`src/rtl/oam_dma_arbiter.sv`:
```
// Shares the CPU memory bus between the 6502 core and the 2A03 sprite DMA engine.
// A CPU write to DMA_REG_ADDR halts the core and copies one 256-byte page to OAM.
module oam_dma_arbiter #(
  parameter logic [15:0] DMA_REG_ADDR  = 16'h4014,
  parameter logic [15:0] OAM_DATA_ADDR = 16'h2004
) (
  input  logic        clk,
  input  logic        rst,
  input  logic [15:0] cpu_addr,
  input  logic [7:0]  cpu_wdata,
  input  logic        cpu_rw,
  input  logic [7:0]  mem_rdata,
  output logic [15:0] bus_addr,
  output logic [7:0]  bus_wdata,
  output logic        bus_rw,
  output logic        cpu_rdy,
  output logic        dma_active
);

  typedef enum logic [2:0] {
    S_IDLE  = 3'd0,
    S_HALT  = 3'd1,
    S_ALIGN = 3'd2,
    S_READ  = 3'd3,
    S_WRITE = 3'd4
  } state_t;

  state_t     state;
  logic [7:0] idx;
  logic [7:0] page;
  logic [7:0] latch;
  logic       parity;

  always_ff @(posedge clk or posedge rst) begin
    if (rst) begin
      state  <= S_IDLE;
      idx    <= 8'h00;
      page   <= 8'h00;
      latch  <= 8'h00;
      parity <= 1'b0;
    end else begin
      parity <= ~parity;
      case (state)
        S_IDLE: begin
          if (cpu_addr == DMA_REG_ADDR && !cpu_rw) begin
            page  <= cpu_wdata;
            idx   <= 8'h00;
            state <= S_HALT;
          end
        end
        // Reads must land on parity=0 cycles; an odd HALT goes straight to READ.
        S_HALT:  state <= parity ? S_READ : S_ALIGN;
        S_ALIGN: state <= S_READ;
        S_READ: begin
          latch <= mem_rdata;
          state <= S_WRITE;
        end
        S_WRITE: begin
          if (idx == 8'hFF) begin
            idx   <= 8'h00;
            state <= S_IDLE;
          end else begin
            idx   <= idx + 8'h01;
            state <= S_READ;
          end
        end
        default: state <= S_IDLE;
      endcase
    end
  end

  always_comb begin
    bus_addr  = cpu_addr;
    bus_wdata = cpu_wdata;
    bus_rw    = cpu_rw;
    case (state)
      S_HALT, S_ALIGN: bus_rw = 1'b1;
      S_READ: begin
        bus_addr = {page, idx};
        bus_rw   = 1'b1;
      end
      S_WRITE: begin
        bus_addr  = OAM_DATA_ADDR;
        bus_wdata = latch;
        bus_rw    = 1'b0;
      end
      default: ;
    endcase
  end

  assign cpu_rdy    = (state == S_IDLE);
  assign dma_active = (state != S_IDLE);

endmodule

```
`config.mk`:
```
export PLATFORM = ihp-sg13g2
export DESIGN_NAME = oam_dma_arbiter
export DESIGN_NICKNAME = d
export VERILOG_FILES = /design/src/rtl/oam_dma_arbiter.sv
export SDC_FILE = /design/constraint.sdc
export NUM_CORES = 1
export LEC_CHECK = 0
export ABC_AREA = 1
export BUFFER_PORTS_ARGS = -buffer_cell sg13g2_buf_2
export CAP_MARGIN = 20
export CORE_MARGIN = 35
export CORE_UTILIZATION = 35
export DETAILED_ROUTE_END_ITERATION = 16
export PLACE_DENSITY = 0.63
export SETUP_SLACK_MARGIN = 0.4
export SLEW_MARGIN = 20
export SYNTH_ARGS = -nofsm -noshare
export SYNTH_HDL_FRONTEND = slang
export SYNTH_SLANG_ARGS = --single-unit
```
`constraint.sdc`:
```
create_clock -name clk -period 0.9 [get_ports clk]
set_input_delay 0.045 -clock clk [delete_from_list [all_inputs] [get_ports clk]]
set_output_delay 0.045 -clock clk [all_outputs]
set_load 0.01 [all_outputs]
```
# ---- Word-level counts from Yosys, hierarchy flattened
# Cells that the tools add are included.
dict set report op_classes {
  add_sub_neg 1
  n_eq_ne 7
  muxes 10
  n_bitwise 1
  n_reduce_logical 8
}
# cell n
set ops {}
lappend ops {{16-bit case mux with 2 select lines} 1}
lappend ops {{8-bit 2-to-1 mux} 3}
lappend ops {{16-bit by 15-bit equality test with 1-bit output (second input constant)} 1}
lappend ops {{8-bit case mux with 2 select lines} 1}
lappend ops {{3-bit case mux with 5 select lines} 1}
lappend ops {{8-bit by 1-bit adder with 8-bit output (second input constant)} 1}
lappend ops {{8-bit equality test (second input constant)} 1}
lappend ops {{3-bit by 2-bit equality test with 1-bit output (second input constant)} 2}
lappend ops {{2-bit AND reduction} 2}
lappend ops {{3-bit by 1-bit equality test with 1-bit output (second input constant)} 1}
lappend ops {{3-bit equality test (second input constant)} 1}
lappend ops {{3-bit logical NOT} 1}
lappend ops {{3-bit 2-to-1 mux} 1}
lappend ops {{3-bit nonzero test} 1}
lappend ops {{3-bit OR reduction} 1}
lappend ops {{2-bit 2-to-1 mux} 1}
lappend ops {{2-bit by 1-bit != test with 1-bit output (second input constant)} 1}
lappend ops {{1-bit case mux with 2 select lines} 1}
lappend ops {{2-bit nonzero test} 1}
lappend ops {{1-bit logical AND} 1}
lappend ops {{1-bit logical NOT} 1}
lappend ops {{1-bit 2-to-1 mux} 1}
lappend ops {{1-bit NOT} 1}
dict set report totals {
  regBits 28
  in_bits 35
  out_inout_bits 27
  wordCells 32
}

# ---- Depth between registers and ports, before layout
dict set report depth {
  word_depth 4
  depth_mapped 8
  ltp_nobuf 8
}

# ---- Least setup slack after synthesis
# OpenSTA, ideal clock, no wires.
dict set report synth_path {
  path_type {register to register}
  from {reg state[0]}
  to {reg latch[0]}
  setup_ps 122
  arrival_ps 753
  slack_ps 26
  path_stages_with_launch 5
  synth_period_minus_slack_ps 874
  cell_sequence {dfrbpq_1 > nand2_2 > nor2_2 > buf_2 > mux2_1}
}
dict set report synth_via {
  elab_chain_len 1
}
# element line_no
set synth_rtl {}
lappend synth_rtl {{start: declaration} 28} ;# state_t state;
lappend synth_rtl {{start signal: assignment} 52} ;# S_HALT: state <= parity ? S_READ : S_ALIGN;
lappend synth_rtl {{3-bit by 2-bit equality test with 1-bit output} 43} ;# case (state)
lappend synth_rtl {{end signal: assignment} 55} ;# latch <= mem_rdata;
lappend synth_rtl {{end: declaration} 31} ;# logic [7:0] latch;
# No other way between the ends.
# A chain may end at the register's enable or synchronous reset.

# ---- Worst setup path after layout
dict set report layout_path {
  from {reg state[1]}
  to {out bus_rw}
}
dict set report layout_via {
  elab_chain_len 3
  word_cells_on_any_way 6
  cone_classes {eq/ne (4); mux (1); reduce/logical (1)}
}
# element line_no
set layout_rtl {}
lappend layout_rtl {{3-bit by 2-bit equality test with 1-bit output / 3-bit by 1-bit equality test with 1-bit output (equally long branches)} 76} ;# case (state)
lappend layout_rtl {{3-bit OR reduction (no source line)} --}
lappend layout_rtl {{1-bit case mux with 2 select lines *} 76}
lappend layout_rtl {{end: declaration} 15} ;# output logic bus_rw,
# Every way passes the cells marked *; elsewhere a longest branch is shown, timed or not.

==> results.yml <==
layout:
  diodes: 0
  n_fill_cell: 472
  syn2layout_area_growth_pct: 45.3
  design_area_sq_mm: 0.00424
  regArea_sq_mm: 0.00138
  layout_commonest_cell: "buf_2"
  multiInputGateArea_sq_mm: 0.00138
  utilization: 0.535
  layout_common_cells: "buf_2, nand2_1, nand2_2, o21ai_1, inv_1"
  drive_gt1_frac: 0.437
  nets: 351
drt:
  wl_metal2_microns: 4990
  dr.pass1.iters: 4
  drtIter0Drc: 61
  route.detailed.drc: 0
  vias: 1683
  routed-wl-metal3_microns: 3280
  wl_microns: 8440
  post_drt_wl_per_cell_microns: 26.7
  metal4_length_microns: 171
  vias_per_cell: 5.33
  route.antenna.remaining_nets: 0
setup_path:
  crit_type: "flop to output pin"
  worstRegToRegCells: 10
  crit_arrival_ns: 1.03
  regToRegSetupSlack_ns: -0.09
  crit_path_max_fanout: 5
  startpoint_type: "flop"
  cp.required_ns: 0.85
  timing.rr.end: "state[0]$_DFFE_PP0P_"
  r2r-start: "state[1]$_DFFE_PP0P_"
  end_kind: "output pin"
worst_hold_path:
  hold_path_depth: 3
  min_delay_worst_endpoint: "page[7]$_DFFE_PP0P_"
  hp-start: "cpu_wdata[7]"
  hp-class: "input port to flop"
grt:
  metal3_usage: 0.0621
  top_usage_layer: "Metal2"
  use_metal2: 0.112
  grt_pass1_vias: 1652
  grt_antenna_before_repair: 0
  grt_max_degree: 9
  grt_overflow: 0
  global_route.usage.metal4: 0
  grt_pass1_wl_microns: 11800
  grt_use_total: 0.0422
cts:
  cts_max_level: 2
  clk_pin_slew_worst_paths_ns: 0.05
  insertion_delay_ns: 0.20
  numCtsBuffers: 5
  cts_root_buf: "buf_4"
  cts_tree: "done"
  cts.sink_count: 28
  cts_buffer_depth: 2
flow_run:
  max_cap_viol_count: 0
pwr:
  p_total_w: 0.00462
  p_leak_nw: 259
  p_per_area_mw_per_mm2: 1090
  ir_drop_v: 0.0143
timing:
  relSlewSlack: 0.930
  rsz0062_at_grt: "true"
  fin_ws_ns: -0.172
  drv_slew: 0
  whs_ns: 0.00855
  worst_slew_pin_slew_ns: 0.175
  finClkSkew_ns: 0.00614
  hold_viol: 0
  post-route-period-util: 1.19
  fmax_ghz: 0.933
  setup_viol: 42
  min_period_ns: 1.07
  drv_fanout: 0
synth:
  synth_area_per_cell_sq_um: 14.3
  seq_area_frac_synth: 0.470
  ys_warn_count: 1
  syn_inst: 204
  netlist_area_sq_mm: 0.00292
  synth_cell_types: 19
  syn_nets: 239
  ys_ff_latch: 28
die:
  rows: 23
  pin_count: 62
  die_w_microns: 161
  coreArea_sq_mm: 0.00793
  die_y_microns: 161
  n_tap_cell: 0
  initial_utilization: 0.368
  fp.dieArea_sq_mm: 0.0260
placement:
  placed_area_sq_mm: 0.00371
  gp_congestion: 0.520
  dp.final_hpwl_microns: 6760
  dp_worst_setup_slack_ns: -0.0364
  io_buffers: 61
outcome:
  status: "finished, violations left"
  violations: "negative setup slack"
## state kept, by name, summed over array words and instances, names as in the netlist
name and cells:
latch 8, page 8, parity 1, idx 8
state 3
## stage by stage
stage                     std cells  TNS [ns]
after floorplan                 204         0
after global placement          288    -0.138
after detailed placement        288    -0.177
after CTS                       311     -3.65
after global routing            316     -7.51
final                           316     -4.32
## Yosys cell counts (all sizes together)
library cell | instances | area (sq um)
nand2 | 61 | 464
inv | 34 | 189
o21ai | 29 | 263
dfrbpq | 28 | 1370
nor2 | 13 | 123
mux2 | 12 | 218
nand3 | 11 | 99.8
buf | 5 | 65.3
nand4 | 4 | 43.5
a21oi | 2 | 18.1
a22oi | 2 | 21.7
nand2b | 1 | 9.07
nor3 | 1 | 16.3
xnor2 | 1 | 14.5
## layer usage
metal,share of wire,up-vias
Metal2,0.59,748
Metal5,0,-
Metal3,0.39,36
Metal1,-,899
Metal4,0.020,0
## worst max path at each step
stage          slack (ns)                 start                    to  depth (start not counted)
2_1_floorplan        0.06    idx[2]$_DFFE_PP0P_  state[0]$_DFFE_PP0P_                          5
3_3_place_gp        -0.03  state[0]$_DFFE_PP0P_          bus_addr[11]                          6
3_5_place_dp        -0.04          cpu_addr[12]   page[4]$_DFFE_PP0P_                          9
4_1_cts             -0.16  state[0]$_DFFE_PP0P_           bus_addr[6]                          8
5_1_grt             -0.26  state[0]$_DFFE_PP0P_                bus_rw                          8
6_report            -0.17  state[1]$_DFFE_PP0P_                bus_rw                          8
## power by group
part	total (W)	internal [W]	switching, W
Combinational	0.00202	0.00104	0.000983
Clock	0.000496	0.000231	0.000265
Sequential	0.00210	0.00201	0.0000971
Total	0.00462	0.00328	0.00135
## cells by family after synthesis
logic type,Yosys count,synth area share
xor+xnor,1,0.00498
mux,12,0.0746
compound gates,33,0.104
simple gates,91,0.259
flops,28,0.470
buf+inv,39,0.0871
## worst max-delay path, stage by stage (launching register included)
cell      delay [ns]
dfrbpq_2        0.20
nand2_2         0.05
nor2_2          0.05
buf_1           0.08
nor2_2          0.11
buf_8           0.12
inv_8           0.02
o21ai_1         0.09
buf_2           0.12
## repair_timing
action	in CTS	in global routing
setup buffers	14	4
hold buffers	2	1
gates resized for setup	25	20
pin swaps	14	9
setup endpoints to repair	54	54
hold endpoints to repair	2	1
## layout make-up
class / count / area share
clock buffers: 7 / 0.0205
inverters: 34 / 0.0497
multi-input cells: 137 / 0.326
flip-flops and latches: 28 / 0.325
repair buffers: 110 / 0.279
Note: power is estimated with default switching activity, not from simulation.
